==> src/rtl/cpu_control_unit_pkg.sv <==
// Shared definitions for the multi-cycle CPU control unit: FSM state
// encodings, opcode/func constants, controls bit positions and ALUOp codes.
// The optional handshake timeout is enabled with the MEM_TIMEOUT_EN macro.
package cpu_control_unit_pkg;

  // FSM states; the encoding is exported on the fsm_state debug port
  typedef enum logic [3:0] {
    ST_IF_REQ  = 4'd0,
    ST_IF_REL  = 4'd1,
    ST_ID      = 4'd2,
    ST_EX      = 4'd3,
    ST_MEM_RD  = 4'd4,
    ST_MEM_REL = 4'd5,
    ST_MEM_WR  = 4'd6,
    ST_WB      = 4'd7,
    ST_HALT    = 4'd8
  } state_t;

  // Primary opcodes, instruction[15:12]
  typedef enum logic [3:0] {
    OP_BNE   = 4'd0,
    OP_BEQ   = 4'd1,
    OP_BGZ   = 4'd2,
    OP_BLZ   = 4'd3,
    OP_ADI   = 4'd4,
    OP_ORI   = 4'd5,
    OP_LHI   = 4'd6,
    OP_LWD   = 4'd7,
    OP_SWD   = 4'd8,
    OP_JMP   = 4'd9,
    OP_JAL   = 4'd10,
    OP_RTYPE = 4'd15
  } opcode_t;

  // Function codes for opcode 15, instruction[5:0]
  typedef enum logic [5:0] {
    FN_ADD = 6'd0,
    FN_SUB = 6'd1,
    FN_AND = 6'd2,
    FN_ORR = 6'd3,
    FN_NOT = 6'd4,
    FN_TCP = 6'd5,
    FN_SHL = 6'd6,
    FN_SHR = 6'd7,
    FN_JPR = 6'd25,
    FN_JRL = 6'd26,
    FN_HLT = 6'd29
  } func_t;

  // ALU operation codes carried in controls[4:1]; R-type ops reuse func[3:0]
  typedef enum logic [3:0] {
    ALU_ADD = 4'd0,
    ALU_SUB = 4'd1,
    ALU_AND = 4'd2,
    ALU_ORR = 4'd3,
    ALU_NOT = 4'd4,
    ALU_TCP = 4'd5,
    ALU_SHL = 4'd6,
    ALU_SHR = 4'd7,
    ALU_LHI = 4'd8,
    ALU_BNE = 4'd9,
    ALU_BEQ = 4'd10,
    ALU_BGZ = 4'd11,
    ALU_BLZ = 4'd12
  } alu_op_t;

  // controls = {Jump, Branch, MemtoReg, MemRead, MemWrite, RegDst, RegWrite, ALUOp[3:0], ALUSrc}
  localparam int CTL_W         = 12;
  localparam int CTL_JUMP      = 11;
  localparam int CTL_BRANCH    = 10;
  localparam int CTL_MEMTOREG  = 9;
  localparam int CTL_MEMREAD   = 8;
  localparam int CTL_MEMWRITE  = 7;
  localparam int CTL_REGDST    = 6;
  localparam int CTL_REGWRITE  = 5;
  localparam int CTL_ALUOP_LSB = 1;
  localparam int CTL_ALUSRC    = 0;

  // HLT is the only instruction that leaves the fetch/execute loop
  function automatic logic is_halt(input logic [3:0] op, input logic [5:0] fn);
    return (op == OP_RTYPE) && (fn == FN_HLT);
  endfunction

endpackage

==> src/rtl/control_decode.sv <==
// Combinational instruction decoder: opcode/func -> controls vector.
// Anything not recognised decodes to all-zero controls and runs as a NOP.
// Phase gating of the write strobes is done by the FSM in cpu_control_unit.
module control_decode
  import cpu_control_unit_pkg::*;
(
  input  logic [3:0]       opcode,
  input  logic [5:0]       func,
  output logic [CTL_W-1:0] controls
);

  // Decode table, one arm per instruction group
  always_comb begin
    controls = '0;
    case (opcode)
      OP_BNE, OP_BEQ, OP_BGZ, OP_BLZ: begin
        controls[CTL_BRANCH] = 1'b1;
        controls[CTL_ALUOP_LSB +: 4] = ALU_BNE + {2'b00, opcode[1:0]};
      end
      OP_ADI: begin
        controls[CTL_ALUSRC]   = 1'b1;
        controls[CTL_REGWRITE] = 1'b1;
        controls[CTL_ALUOP_LSB +: 4] = ALU_ADD;
      end
      OP_ORI: begin
        controls[CTL_ALUSRC]   = 1'b1;
        controls[CTL_REGWRITE] = 1'b1;
        controls[CTL_ALUOP_LSB +: 4] = ALU_ORR;
      end
      OP_LHI: begin
        controls[CTL_ALUSRC]   = 1'b1;
        controls[CTL_REGWRITE] = 1'b1;
        controls[CTL_ALUOP_LSB +: 4] = ALU_LHI;
      end
      OP_LWD: begin
        controls[CTL_MEMREAD]  = 1'b1;
        controls[CTL_MEMTOREG] = 1'b1;
        controls[CTL_ALUSRC]   = 1'b1;
        controls[CTL_REGWRITE] = 1'b1;
        controls[CTL_ALUOP_LSB +: 4] = ALU_ADD;
      end
      OP_SWD: begin
        controls[CTL_MEMWRITE] = 1'b1;
        controls[CTL_ALUSRC]   = 1'b1;
        controls[CTL_ALUOP_LSB +: 4] = ALU_ADD;
      end
      OP_JMP: begin
        controls[CTL_JUMP] = 1'b1;
      end
      OP_JAL: begin
        controls[CTL_JUMP]     = 1'b1;
        controls[CTL_REGWRITE] = 1'b1;
      end
      OP_RTYPE: begin
        if (func <= FN_SHR) begin
          controls[CTL_REGDST]   = 1'b1;
          controls[CTL_REGWRITE] = 1'b1;
          controls[CTL_ALUOP_LSB +: 4] = func[3:0];
        end else if (func == FN_JPR) begin
          controls[CTL_JUMP] = 1'b1;
        end else if (func == FN_JRL) begin
          controls[CTL_JUMP]     = 1'b1;
          controls[CTL_REGWRITE] = 1'b1;
        end
      end
      default: controls = '0;
    endcase
  end

endmodule

==> src/rtl/cpu_control_unit.sv <==
// Multi-cycle CPU control FSM: fetch handshake, decode, execute, optional
// memory read/write handshake, write-back, retired-instruction counter and
// halt. Define MEM_TIMEOUT_EN to add the 8-bit handshake watchdog and the
// sticky mem_err output.
//
// Memory handshake: readM (or writeM) is a request that stays high until the
// memory answers with inputReady (or ackOutput) sampled high on a clk edge;
// the request drops on that same edge. After a read the FSM waits for
// inputReady to fall before moving on, so a new readM never rises while
// inputReady is still high. Only the answer matching the current state is
// looked at; the other input is ignored.
module cpu_control_unit
  import cpu_control_unit_pkg::*;
(
  input  logic             clk,
  input  logic             reset_n,
  input  logic [3:0]       opcode,
  input  logic [5:0]       func,
  input  logic             inputReady,
  input  logic             ackOutput,
  output logic             readM,
  output logic             writeM,
  output logic             ir_load,
  output logic             mdr_load,
  output logic             pc_write,
  output logic [CTL_W-1:0] controls,
  output logic [15:0]      num_inst,
  output logic             halted,
`ifdef MEM_TIMEOUT_EN
  output logic             mem_err,
`endif
  output state_t           fsm_state
);

  state_t           state;
  logic [CTL_W-1:0] dec_controls;

  control_decode u_decode (
    .opcode   (opcode),
    .func     (func),
    .controls (dec_controls)
  );

  assign fsm_state = state;

  // Decoded controls are visible from ID through WB; RegWrite is a WB-only
  // strobe and MemWrite is only high while the write request is outstanding
  always_comb begin
    controls = '0;
    case (state)
      ST_ID, ST_EX, ST_MEM_RD, ST_MEM_REL, ST_MEM_WR, ST_WB: controls = dec_controls;
      default: controls = '0;
    endcase
    if (state != ST_WB)     controls[CTL_REGWRITE] = 1'b0;
    if (state != ST_MEM_WR) controls[CTL_MEMWRITE] = 1'b0;
  end

`ifdef MEM_TIMEOUT_EN
  logic [7:0] wait_cnt;
  logic [7:0] wait_cnt_nxt;
  logic       in_wait;
  logic       wait_done;

  // Which states are waiting on memory, and whether the wait ends this cycle
  always_comb begin
    in_wait      = (state == ST_IF_REQ) || (state == ST_MEM_RD) || (state == ST_MEM_WR);
    wait_cnt_nxt = wait_cnt + 8'd1;
    case (state)
      ST_IF_REQ, ST_MEM_RD: wait_done = readM && inputReady;
      ST_MEM_WR:            wait_done = ackOutput;
      default:              wait_done = 1'b0;
    endcase
  end
`endif

  // Main FSM with registered handshake requests, pulses and counters
  always_ff @(posedge clk or negedge reset_n) begin
    if (!reset_n) begin
      state    <= ST_IF_REQ;
      readM    <= 1'b0;
      writeM   <= 1'b0;
      ir_load  <= 1'b0;
      mdr_load <= 1'b0;
      pc_write <= 1'b0;
      num_inst <= 16'd0;
      halted   <= 1'b0;
`ifdef MEM_TIMEOUT_EN
      mem_err  <= 1'b0;
      wait_cnt <= 8'd0;
`endif
    end else begin
      ir_load  <= 1'b0;
      mdr_load <= 1'b0;
      pc_write <= 1'b0;
      case (state)
        ST_IF_REQ: begin
          if (readM && inputReady) begin
            readM   <= 1'b0;
            ir_load <= 1'b1;
            state   <= ST_IF_REL;
          end else if (!inputReady) begin
            readM <= 1'b1;
          end
        end
        ST_IF_REL: begin
          if (!inputReady) state <= ST_ID;
        end
        ST_ID: begin
          if (is_halt(opcode, func)) begin
            halted <= 1'b1;
            state  <= ST_HALT;
          end else begin
            state <= ST_EX;
          end
        end
        ST_EX: begin
          case (opcode)
            OP_LWD: state <= ST_MEM_RD;
            OP_SWD: begin
              writeM <= 1'b1;
              state  <= ST_MEM_WR;
            end
            default: begin
              pc_write <= 1'b1;
              state    <= ST_WB;
            end
          endcase
        end
        ST_MEM_RD: begin
          if (readM && inputReady) begin
            readM    <= 1'b0;
            mdr_load <= 1'b1;
            state    <= ST_MEM_REL;
          end else if (!inputReady) begin
            readM <= 1'b1;
          end
        end
        ST_MEM_REL: begin
          if (!inputReady) begin
            pc_write <= 1'b1;
            state    <= ST_WB;
          end
        end
        ST_MEM_WR: begin
          if (ackOutput) begin
            writeM   <= 1'b0;
            pc_write <= 1'b1;
            state    <= ST_WB;
          end
        end
        ST_WB: begin
          num_inst <= num_inst + 16'd1;
          state    <= ST_IF_REQ;
        end
        ST_HALT: begin
          readM  <= 1'b0;
          writeM <= 1'b0;
        end
        default: state <= ST_IF_REQ;
      endcase
`ifdef MEM_TIMEOUT_EN
      // Watchdog: trips on the edge where the wait count would reach 255;
      // a completed handshake on the same edge takes priority
      if (!in_wait || wait_done) begin
        wait_cnt <= 8'd0;
      end else if (wait_cnt_nxt == 8'hFF) begin
        wait_cnt <= 8'd0;
        mem_err  <= 1'b1;
        halted   <= 1'b1;
        readM    <= 1'b0;
        writeM   <= 1'b0;
        ir_load  <= 1'b0;
        mdr_load <= 1'b0;
        state    <= ST_HALT;
      end else begin
        wait_cnt <= wait_cnt_nxt;
      end
`endif
    end
  end

endmodule

==> config.mk <==
export PLATFORM = ihp-sg13g2
export DESIGN_NAME = cpu_control_unit
export DESIGN_NICKNAME = d
export VERILOG_FILES = /design/src/rtl/cpu_control_unit_pkg.sv /design/src/rtl/control_decode.sv /design/src/rtl/cpu_control_unit.sv
export SDC_FILE = /design/constraint.sdc
export NUM_CORES = 1
export LEC_CHECK = 0
export ABC_AREA = 1
export BUFFER_PORTS_ARGS = -buffer_cell sg13g2_buf_2
export CAP_MARGIN = 20
export CORE_MARGIN = 22
export CORE_UTILIZATION = 52
export DETAILED_ROUTE_END_ITERATION = 10
export GPL_TIMING_DRIVEN = 0
export PLACE_DENSITY = 0.81
export SLEW_MARGIN = 20
export SYNTH_ARGS = -nofsm -noshare
export SYNTH_HDL_FRONTEND = slang
export SYNTH_HIERARCHICAL = 1
export SYNTH_SLANG_ARGS = --single-unit
==> constraint.sdc <==
create_clock -name clk -period 2.2 [get_ports clk]
set_clock_uncertainty 0.15 [all_clocks]
set_input_delay 0.11 -clock clk [delete_from_list [all_inputs] [get_ports clk]]
set_output_delay 0.11 -clock clk [all_outputs]
set_load 0.1 [all_outputs]
==> impl_results.md, run 1 <==
- Net Count, Synth: 208
- Synth Register Bits: 26
- Avg Inst Size Synth: ~14 um2
- Sequential fraction of design power: 46.8%
- Initial DRC Count: 76
- Fin crit share: between 80% and 90%
- Sw power: 757.8 uW
- Cell area after synthesis: 2732 um2
- Most frequent cells after synthesis: inv_1 (36), dfrbpq_1 (26), nand2_1 (20), nor2b_1 (18), nor2_1 (15)
- Slew HR: 90.15%
- TAP cells: 0
- Drt wl/cell: between 20 and 25 um
- R2r startpoint: fsm_state[2]$_DFFE_PN0P_
- Register area share after synthesis: ~47%
- Status: finished clean
- Setup crit end kind: register
- CTS root buffer: buf_4
- Post-Route WL: 5436 um
- CTS tree: built
- Max Root-Sink Buffers: 2
- Placed Area: about 3200 um2
- Hold EP: fsm_state[3]$_DFFE_PN0P_
- R2r endpoint: num_inst[15]$_DFFE_PN0P_
- Slowest stage delay, CP: 0.27 ns
- GR Util All Layers: between 5 and 6%
- Vias per std cell: 5.371
- PortBufs: slightly above 50
- RD Place Congestion: around 0.54
- Leak Pwr: 114.3 nW
- Setup CP Type: register to register
- Worst-margin pin slew: 0.2469 ns
- Int Pwr: 1.040 mW
- Synth area leader: dfrbpq_1
- Max-fanout violation count: 0
- Max Clock Freq: 534.6 MHz
- Fill cell count: 254
- Final setup margin: 0.3294 ns
- Drt pass-1 iters: 4
- Dominant cell by count in the synthesized netlist: inv_1
- Hold Path Origin: func[2]
- Hold Path Cell Cnt: 5
- Clk Latency, worst-skew pair: 0.19 ns
- Worst path buffer plus inverter count: 0
- Initial Utilization: 55.78%
- R2R depth: 8
- Clock sink count: 26
- Die width: 116.5 um
- Hold Path Class: primary input to register
- Htree depth: 2
- Final total power: 1.798 mW
- Worst slack, placed: approximately 0.36 ns
- Syn Inst Count: 194
- Largest net degree at the start of global routing: 9
- Inst Count DP: 250
- I/O pin count: 52
- Synth area leaders: dfrbpq_1 (47%), inv_1 (7.2%), nor2b_1 (6.0%), nand2_1 (5.3%), nand3_1 (4.3%)
- Global-route wire length before repair: 8798 um
- Post-synth top area share: a little under half
- Maximum VDD drop: around 3 mV
- Critical Path Fanout Max: 8
- Yosys cell types: 24
- Final net count: 273
- Required @ worst endpoint: 2.12 ns
- PwrDens: 537.0 nW/um2
- Crit path launch type: register
- Register-to-register setup slack: about 0.33 ns
- Unrepaired setup endpoints after global routing: no
- Share of layout cells above drive strength 1: 26.25%
- Final count of pins violating max slew: 0
- Dpl hpwl: between 4000 and 5000 um
- Top_reg_cell synth: dfrbpq_1
- Min Hold Slack: 0.03947 ns
- Routed vias: roughly 1,400
- Sw frac: approximately 42%
- Clock share of power: about a tenth
- Via count of the first global-routing pass: 1,432
- Core area: a little under 5000 um2
- Row cnt: 18
- Antenna diodes: 0
- Area Growth Syn to Fin: 22.51%
- Final non-filler cell total: about 260
- Crit path max-delay family: simple AND/OR/NAND/NOR gates
- Slowest cell on crit path: dfrbpq_1
- Gate power share: 43.2%
- Postcts setup bufs: 0
- Drc violations: 0
- Die area: 13,570 um2
- Max-Cap Viols: 0
- Utilization after layout: 68.33%
- Final hold vios: 0
- Die height: 116.5 um
- Critical-path cell list: nand2_2 > nor2_2 > nand4_1 > nor3_2 > nand3_1 > nor3_2 > nand3_1 > xnor2_1
- Routed Antenna Nets: 0
- Final min period: 1.871 ns
- Clk pin slew, worst setup/hold paths: 0.04 ns
- Final Setup Violations: 0
- Num CTS Buffers: 5
- Synthesis Warnings: 4
- Initial antenna violation count: 0
- Setup TNS: 0 ns
- GR Overflow Total: 0
- Post-route design area: 3348 um2
- CP Data Arrival Time: ~1.8 ns
-- registers in the layout, indices dropped and copies added (netlist names) --
name,flops
mdr_load,1
num_inst,16
fsm_state,4
halted,1
writeM,1
pc_write,1
ir_load,1
readM,1
-- worst max-delay path by stage --
stage	to	cells past startpoint	startpoint
after global placement	num_inst[14]$_DFFE_PN0P_	9	fsm_state[2]$_DFFE_PN0P_
final	num_inst[15]$_DFFE_PN0P_	8	fsm_state[2]$_DFFE_PN0P_
after floorplan	num_inst[14]$_DFFE_PN0P_	9	fsm_state[2]$_DFFE_PN0P_
after detailed placement	num_inst[14]$_DFFE_PN0P_	9	fsm_state[2]$_DFFE_PN0P_
after global routing	num_inst[14]$_DFFE_PN0P_	9	fsm_state[2]$_DFFE_PN0P_
after CTS	num_inst[15]$_DFFE_PN0P_	8	fsm_state[2]$_DFFE_PN0P_
-- cell families after synthesis --
family,count (synthesis),synth area share (%)
AOI/OAI and AO/OA,22,7.966
xor gates and xnor gates,10,5.312
buffers and inverters,39,8.101
DFF,26,46.61
and+or+nand+nor,97,32.01
-- worst min-delay path: cells and delay by family --
family        cells  cell delay (ns)
simple gates      4             0.18
buf+inv           1             0.06
-- cells in the final DEF (no fill, tap or decap) --
cell type / netlist / layout
buf_4: 0 / 5
buf_2: 0 / 51
inv_1: 36 / 38
xor2_1: 4 / 4
nand2_1: 20 / 20
buf_1: 2 / 7
and2_1: 1 / 1
nor4_1: 4 / 4
nor3_2: 4 / 4
nor3_1: 7 / 7
a221oi_1: 2 / 2
dlygate4sd3_1: 0 / 2
a21o_1: 1 / 1
nand3_1: 13 / 13
a22oi_1: 2 / 2
nand2_2: 5 / 5
nor2b_1: 18 / 18
inv_4: 1 / 1
nand2b_1: 4 / 4
o21ai_1: 9 / 9
dfrbpq_1: 26 / 26
xnor2_1: 6 / 6
nand3b_1: 1 / 1
nor2_2: 2 / 2
nor2_1: 15 / 15
a21oi_1: 8 / 8
nand4_1: 3 / 3
-- power groups by stage --
stage | sequential [mW] | combinational [mW] | clock [mW]
finish | 0.842 | 0.777 | 0.179
global route | 0.854 | 0.830 | 0.201
detailed placement | 0.853 | 0.775 | 0
global placement | 0.849 | 0.764 | 0
CTS | 0.845 | 0.781 | 0.186
floorplan | 1.16 | 0.296 | 0
-- area by class of cell --
cell class                 instances  area (um2)  share of cell area, %
buffer                             2       14.52                 0.4336
clock buffer                       5       72.58                  2.168
sequential                        26        1274                  38.05
clock inverter                     2       10.89                 0.3252
multi-input combinational        129        1237                  36.96
timing repair buffer              58       531.6                  15.88
inverter                          37       206.8                  6.179
-- routing by layer --
| layer | vias to the layer above | GRT usage (%) | wire, um |
|---|---|---|---|
| Metal5 | - | 0 | 0 |
| Metal4 | 0 | 0 | 115 |
| Metal3 | 21 | 9.539 | 2523 |
| Metal2 | 600 | 14.07 | 2796 |
| Metal1 | 770 | - | - |
-- timing repair --
action	4_1_cts	5_1_grt
hold endpoints to repair	4	0
resized for setup	0	0
setup endpoints to repair	0	0
hold buffers	2	0
No activity file was read; power rests on OpenSTA's default activity.
==> run 2: changes to the inputs <==
Settings changed: HOLD_SLACK_MARGIN set to 0.15, PLACE_DENSITY 0.81 to not set, PLACE_DENSITY_LB_ADDON set to 0.08.
==> impl_results.md, run 2 (same netlist as run 1, synthesis figures left out) <==
- Final count of pins violating max slew: 0 (unchanged)
- Critical Path Fanout Max: 8 (unchanged)
- Status: finished clean
- Fill cell count: 245 (-3.5%)
- Setup TNS: 0 ns (unchanged)
- CP Data Arrival Time: 1.75 ns (-0.04 ns)
- Setup CP Type: register to register
- CTS root buffer: buf_4
- Commonest non-fill, non-tap cells in the layout: buf_2 (51), inv_1 (38), dfrbpq_1 (26), nand2_1 (20), nor2b_1 (18)
- Required @ worst endpoint: 2.13 ns (about the same)
- Row cnt: 18 (unchanged)
- Area Growth Syn to Fin: 29.08%
- Drt wl/cell: 20.05 um (-4.5%)
- Die width: 116.5 um (unchanged)
- Setup crit end kind: register
- Metal4 wire len: 7 um (-94%)
- Metal3 routed WL: 2284 um (-9.5%)
- Num CTS Buffers: 5 (unchanged)
- Final total power: 1.820 mW (+1.2%)
- Setup crit end: num_inst[14]$_DFFE_PN0P_
- Routed vias: 1,361 (-2.2%)
- Clk pin slew, worst setup/hold paths: 0.05 ns (about the same)
- Worst-margin pin slew: 0.2397 ns (-0.007256 ns)
- I/O pin count: 52 (unchanged)
- Metal2 WL: 3122 um (+12%)
- Die height: 116.5 um (unchanged)
- Hold Path Class: register to register
- Fin crit share: 82.80% (-2.2 points)
- Placed Area: 3231 um2 (unchanged)
- Core area: 4899 um2 (unchanged)
- Final hold vios: 0 (unchanged)
- Max-fanout violation count: 0 (unchanged)
- Post-route design area: 3527 um2 (+5.4%)
- Max-Cap Viols: 0 (unchanged)
- Via count of the first global-routing pass: 1,385 (-3.3%)
- Largest net degree at the start of global routing: 9 (unchanged)
- Slew HR: 90.44% (+0.29 points)
- R2R depth: 9 (+1)
- GR Util All Layers: 5.712% (-0.052 points)
- Routed Antenna Nets: 0 (unchanged)
- R2r endpoint: num_inst[14]$_DFFE_PN0P_
- RD Place Congestion: 0.5516 (+2.8%)
- Max Clock Freq: 549.0 MHz (+2.7%)
- Post-Route WL: 5413 um (-0.42%)
- R2r startpoint: fsm_state[2]$_DFFE_PN0P_
- PwrDens: 516.0 nW/um2 (-3.9%)
- Vias per std cell: 5.041 (-6.1%)
- Die area: 13,570 um2 (unchanged)
- Register-to-register setup slack: 0.38 ns (+0.05 ns)
- Htree depth: 2 (unchanged)
- Final Setup Violations: 0 (unchanged)
- GR Overflow Total: 0 (unchanged)
- Beginning of the critical path: fsm_state[2]$_DFFE_PN0P_
- Initial Utilization: 55.78% (unchanged)
- Largest Register: num_inst
- Dpl hpwl: 4392 um (-1.7%)
- Unrepaired setup endpoints after global routing: no
- PortBufs: 51 (unchanged)
- Crit path launch type: register
- TAP cells: 0 (unchanged)
- Commonest non-fill, non-tap cell in the layout: buf_2
- CTS tree: built
- Drt pass-1 iters: 4 (unchanged)
- Initial antenna violation count: 0 (unchanged)
- Clk Latency, worst-skew pair: 0.19 ns (about the same)
- Worst slack, placed: 0.3788 ns (+0.01525 ns)
- Final net count: 284 (+4.0%)
- Clock sink count: 26 (unchanged)
- Global-route wire length before repair: 8812 um (+0.16%)
- Share of layout cells above drive strength 1: 25.19% (-1.1 points)
- Final min period: 1.822 ns (-0.04900 ns)
- Initial DRC Count: 55 (-28%)
- Leak Pwr: 107.3 nW (-6.1%)
- Largest register FFs: 16 (unchanged)
- Antenna diodes: 0 (unchanged)
- Maximum VDD drop: 4.865 mV (+60%)
- Postcts setup bufs: 0 (unchanged)
- Max Root-Sink Buffers: 2 (unchanged)
- Final setup margin: 0.3784 ns (+0.04900 ns)
- Drc violations: 0 (unchanged)
## run 2: worst max-delay path: stages (launching register included)
cell and delay (ns):
dfrbpq_1 0.28, nand2_2 0.13, nor2_2 0.14, nand4_1 0.27, nor3_2 0.20, nand4_1 0.21
nor3_2 0.17, nand2_1 0.08, nand2_1 0.04, nand2_1 0.04
## run 2: area by class of cell
cell class | instances | area, um2 | share of cell area (%)
plain buffers | 2 | 14.52 | 0.4115
clock buffers | 5 | 72.58 | 2.058
clock inverters | 2 | 10.89 | 0.3086
inverters | 37 | 206.8 | 5.864
multi-input cells | 129 | 1237 | 35.08
flip-flops and latches | 26 | 1274 | 36.11
repair buffers | 69 | 711.2 | 20.16
## run 2: layer usage
layer   up-vias  track usage [%]  part of all wire (%)
Metal1      794                -                     -
Metal2      563            14.69                    58
Metal3        4            8.891                    42
Metal4        0                0                  0.13
Metal5        -                0                     0
## run 2: power by group
| part | total (mW) | switching (mW) | internal (mW) |
|---|---|---|---|
| logic | 0.794 | 0.600 | 0.195 |
| clock network | 0.184 | 0.0977 | 0.0868 |
| registers | 0.841 | 0.0659 | 0.775 |
## run 2: how the worst min path moves through the flow
| stage | startpoint | to | slack, ns | depth (start not counted) |
|---|---|---|---|---|
| 3_3_place_gp | num_inst[15]$_DFFE_PN0P_ | num_inst[15]$_DFFE_PN0P_ | 0.12 | 1 |
| 3_5_place_dp | num_inst[15]$_DFFE_PN0P_ | num_inst[15]$_DFFE_PN0P_ | 0.12 | 1 |
| 6_report | num_inst[5]$_DFFE_PN0P_ | num_inst[5]$_DFFE_PN0P_ | 0.15 | 2 |
| 4_1_cts | num_inst[5]$_DFFE_PN0P_ | num_inst[5]$_DFFE_PN0P_ | 0.15 | 2 |
| 5_1_grt | num_inst[0]$_DFFE_PN0P_ | num_inst[0]$_DFFE_PN0P_ | 0.18 | 1 |
| 2_1_floorplan | inputReady | readM$_DFFE_PN0P_ | 0.04 | 1 |
## run 2: repair_timing
item / 4_1_cts / 5_1_grt
endpoints found under the setup margin: 0 / 0
hold endpoints to repair: 15 / 0
gates resized for setup: 0 / 0
hold buffers: 13 / 0
## run 2: stage by stage
stage | std cells | hold WS (ns) | util, %
floorplan | 194 | 0.04177 | -
global route | 270 | 0.1824 | 72.00
detailed placement | 250 | 0.1238 | 65.96
CTS | 270 | 0.1511 | 72.00
finish | 270 | 0.1495 | 72.00
global placement | 245 | 0.1189 | 65.22
==> run 3: changes to the inputs <==
Settings changed: CORE_UTILIZATION 52 to 47.
Clock period 2.2 ns to 1.5 ns, I/O delays scaled along.
==> impl_results.md, run 3 (same netlist as run 1, synthesis figures left out) <==
- Drc violations: 0 (unchanged)
- Setup crit end kind: register
- Drt wl/cell: 21.36 um (+6.6%)
- Required @ worst endpoint: 1.43 ns (-0.70 ns)
- Initial DRC Count: 96 (+75%)
- Routed vias: 1,537 (+13%)
- Commonest non-fill, non-tap cell in the layout: buf_2
- Slew HR: 90.05% (-0.39 points)
- Global-route wire length before repair: 9662 um (+9.6%)
- RD Place Congestion: 0.5116 (-7.3%)
- Share of layout cells above drive strength 1: 27.99% (+2.8 points)
- Register-to-register setup slack: 0.03 ns (-0.35 ns)
- Top Layer Used: Metal4
- Largest net degree at the start of global routing: 9 (unchanged)
- Worst-margin pin slew: 0.2494 ns (+0.009766 ns)
- Die width: 120.3 um (+3.2%)
- Htree depth: 2 (unchanged)
- Utilization after layout: 69.65% (-2.3 points)
- Max Clock Freq: 680.3 MHz (+24%)
- Die height: 120.3 um (+3.2%)
- Metal3 routed WL: 2476 um (+8.4%)
- Area Growth Syn to Fin: 38.84%
- Fin crit share: 98.00% (+15 points)
- Clk pin slew, worst setup/hold paths: 0.05 ns (about the same)
- Max-fanout violation count: 0 (unchanged)
- Hold Path Class: primary input to register
- Initial antenna violation count: 0 (unchanged)
- R2R depth: 8 (-1)
- Dpl hpwl: 4617 um (+5.1%)
- Clk Latency, worst-skew pair: 0.20 ns (about the same)
- Via count of the first global-routing pass: 1,556 (+12%)
- Final hold vios: 0 (unchanged)
- Maximum VDD drop: 10.91 mV (+120%)
- PortBufs: 51 (unchanged)
- Hold Path Cell Cnt: 5 (+3)
- Status: finished clean
- Vias per std cell: 5.246 (+4.1%)
- Storage cell area: 1288 um2 (+1.1%)
- CP Data Arrival Time: 1.40 ns (-0.35 ns)
- Critical Path Fanout Max: 3 (-5)
- Crit path launch type: register
- GR Overflow Total: 0 (unchanged)
- Core area: 5447 um2 (+11%)
- Final count of pins violating max slew: 0 (unchanged)
- Antenna diodes: 0 (unchanged)
- Final Setup Violations: 0 (unchanged)
- Area of the multi-input gates: 1259 um2 (+1.8%)
- R2r startpoint: num_inst[1]$_DFFE_PN0P_
- Row cnt: 19 (+1)
- Post-route design area: 3794 um2 (+7.6%)
- GR Util All Layers: 6.040% (+0.33 points)
- Hold EP: writeM$_DFFE_PN0P_
- Post-Route WL: 6259 um (+16%)
- Largest Register: num_inst
- Max Root-Sink Buffers: 2 (unchanged)
- Final min period: 1.470 ns (-0.3516 ns)
- Unrepaired setup endpoints after global routing: yes
- TAP cells: 0 (unchanged)
- Leak Pwr: 126.7 nW (+18%)
- Final net count: 306 (+7.7%)
- Metal4 wire len: 111 um (+1500%)
- Clock sink count: 26 (unchanged)
- Placed Area: 3250 um2 (+0.56%)
- Routed Antenna Nets: 0 (unchanged)
- Max-Cap Viols: 0 (unchanged)
- Commonest non-fill, non-tap cells in the layout: buf_2 (46), inv_1 (37), buf_1 (28), nand2_1 (19), dfrbpq_1 (18)
- PwrDens: 744.7 nW/um2 (+44%)
- CTS tree: built
- R2r endpoint: num_inst[15]$_DFFE_PN0P_
- Largest register FFs: 16 (unchanged)
- CTS root buffer: buf_4
- Fill cell count: 284 (+16%)
- Num CTS Buffers: 5 (unchanged)
- Drt pass-1 iters: 4 (unchanged)
- Hold Path Origin: opcode[3]
- Initial Utilization: 50.17% (-5.6 points)
- Metal2 WL: 3672 um (+18%)
- I/O pin count: 52 (unchanged)
- Setup CP Type: register to register
- Die area: 14,460 um2 (+6.6%)
-- run 3: changes by cell type in the layout (fill, tap and decap cells not counted), moves of 2 or more --
| cell | delta |
|---|---|
| buf_1 | +21 |
| dfrbpq_1 | -8 |
| dfrbpq_2 | +8 |
| buf_2 | -5 |
| buf_4 | +4 |
| buf_8 | +2 |
| nor3_1 | -2 |
| nor3_2 | +2 |
-- run 3: critical path: stages, from the launching register on --
cell and delay, ns:
dfrbpq_2 0.21, nand2_2 0.06, nor3_2 0.07, nand4_1 0.18
nor3_2 0.14, nand3_1 0.18, nor3_2 0.14, nand3_1 0.12
xnor2_1 0.10
-- run 3: cell type report --
cell class / count / area share [%]
sequential: 26 / 33.95
multi-input combinational: 129 / 33.19
clock inverter: 2 / 0.2869
timing repair buffer: 91 / 24.58
clock buffer: 6 / 2.104
buffer: 2 / 0.3826
inverter: 37 / 5.500
-- run 3: power breakdown --
group	switching [mW]	internal [mW]
Sequential	0.0659	1.15
Combinational	0.967	0.352
Clock	0.152	0.135
-- run 3: stage by stage --
| stage | setup slack (ns) | TNS [ns] | total power, mW | instances | hold WS [ns] |
|---|---|---|---|---|---|
| final | 0.02999 | 0 | 2.825 | 293 | 0.1104 |
| after floorplan | -0.2500 | -1.012 | 2.147 | 194 | 0.006765 |
| after detailed placement | -0.2911 | -1.315 | 2.412 | 250 | 0.1039 |
| after global placement | -0.2286 | -0.8877 | 2.397 | 245 | 0.1052 |
| after CTS | -0.03415 | -0.06247 | 2.775 | 286 | 0.1515 |
| after global routing | -0.05641 | -0.1265 | 2.954 | 293 | 0.1584 |
-- run 3: how the worst max path moves through the flow --
stage                                        start                  endpoint  slack (ns)
after detailed placement  fsm_state[2]$_DFFE_PN0P_  num_inst[15]$_DFFE_PN0P_       -0.29
after floorplan           fsm_state[0]$_DFFE_PN0P_  num_inst[14]$_DFFE_PN0P_       -0.25
after global routing       num_inst[0]$_DFFE_PN0P_  num_inst[15]$_DFFE_PN0P_       -0.06
final                      num_inst[1]$_DFFE_PN0P_  num_inst[15]$_DFFE_PN0P_        0.03
after CTS                 fsm_state[3]$_DFFE_PN0P_  num_inst[13]$_DFFE_PN0P_       -0.03
after global placement    fsm_state[3]$_DFFE_PN0P_  num_inst[15]$_DFFE_PN0P_       -0.23
-- run 3: what timing repair did --
item	CTS	global route
endpoints found under the hold margin	14	2
setup buffers	14	7
hold buffers	14	1
gates resized for setup	1	12
pin swaps	8	10
endpoints found under the setup margin	7	17
-- run 3: metal layers --
layer / global-route usage (%) / up-vias
Metal4: 0 / 0
Metal5: 0 / -
Metal2: 16.46 / 669
Metal1: - / 838
Metal3: 8.708 / 30
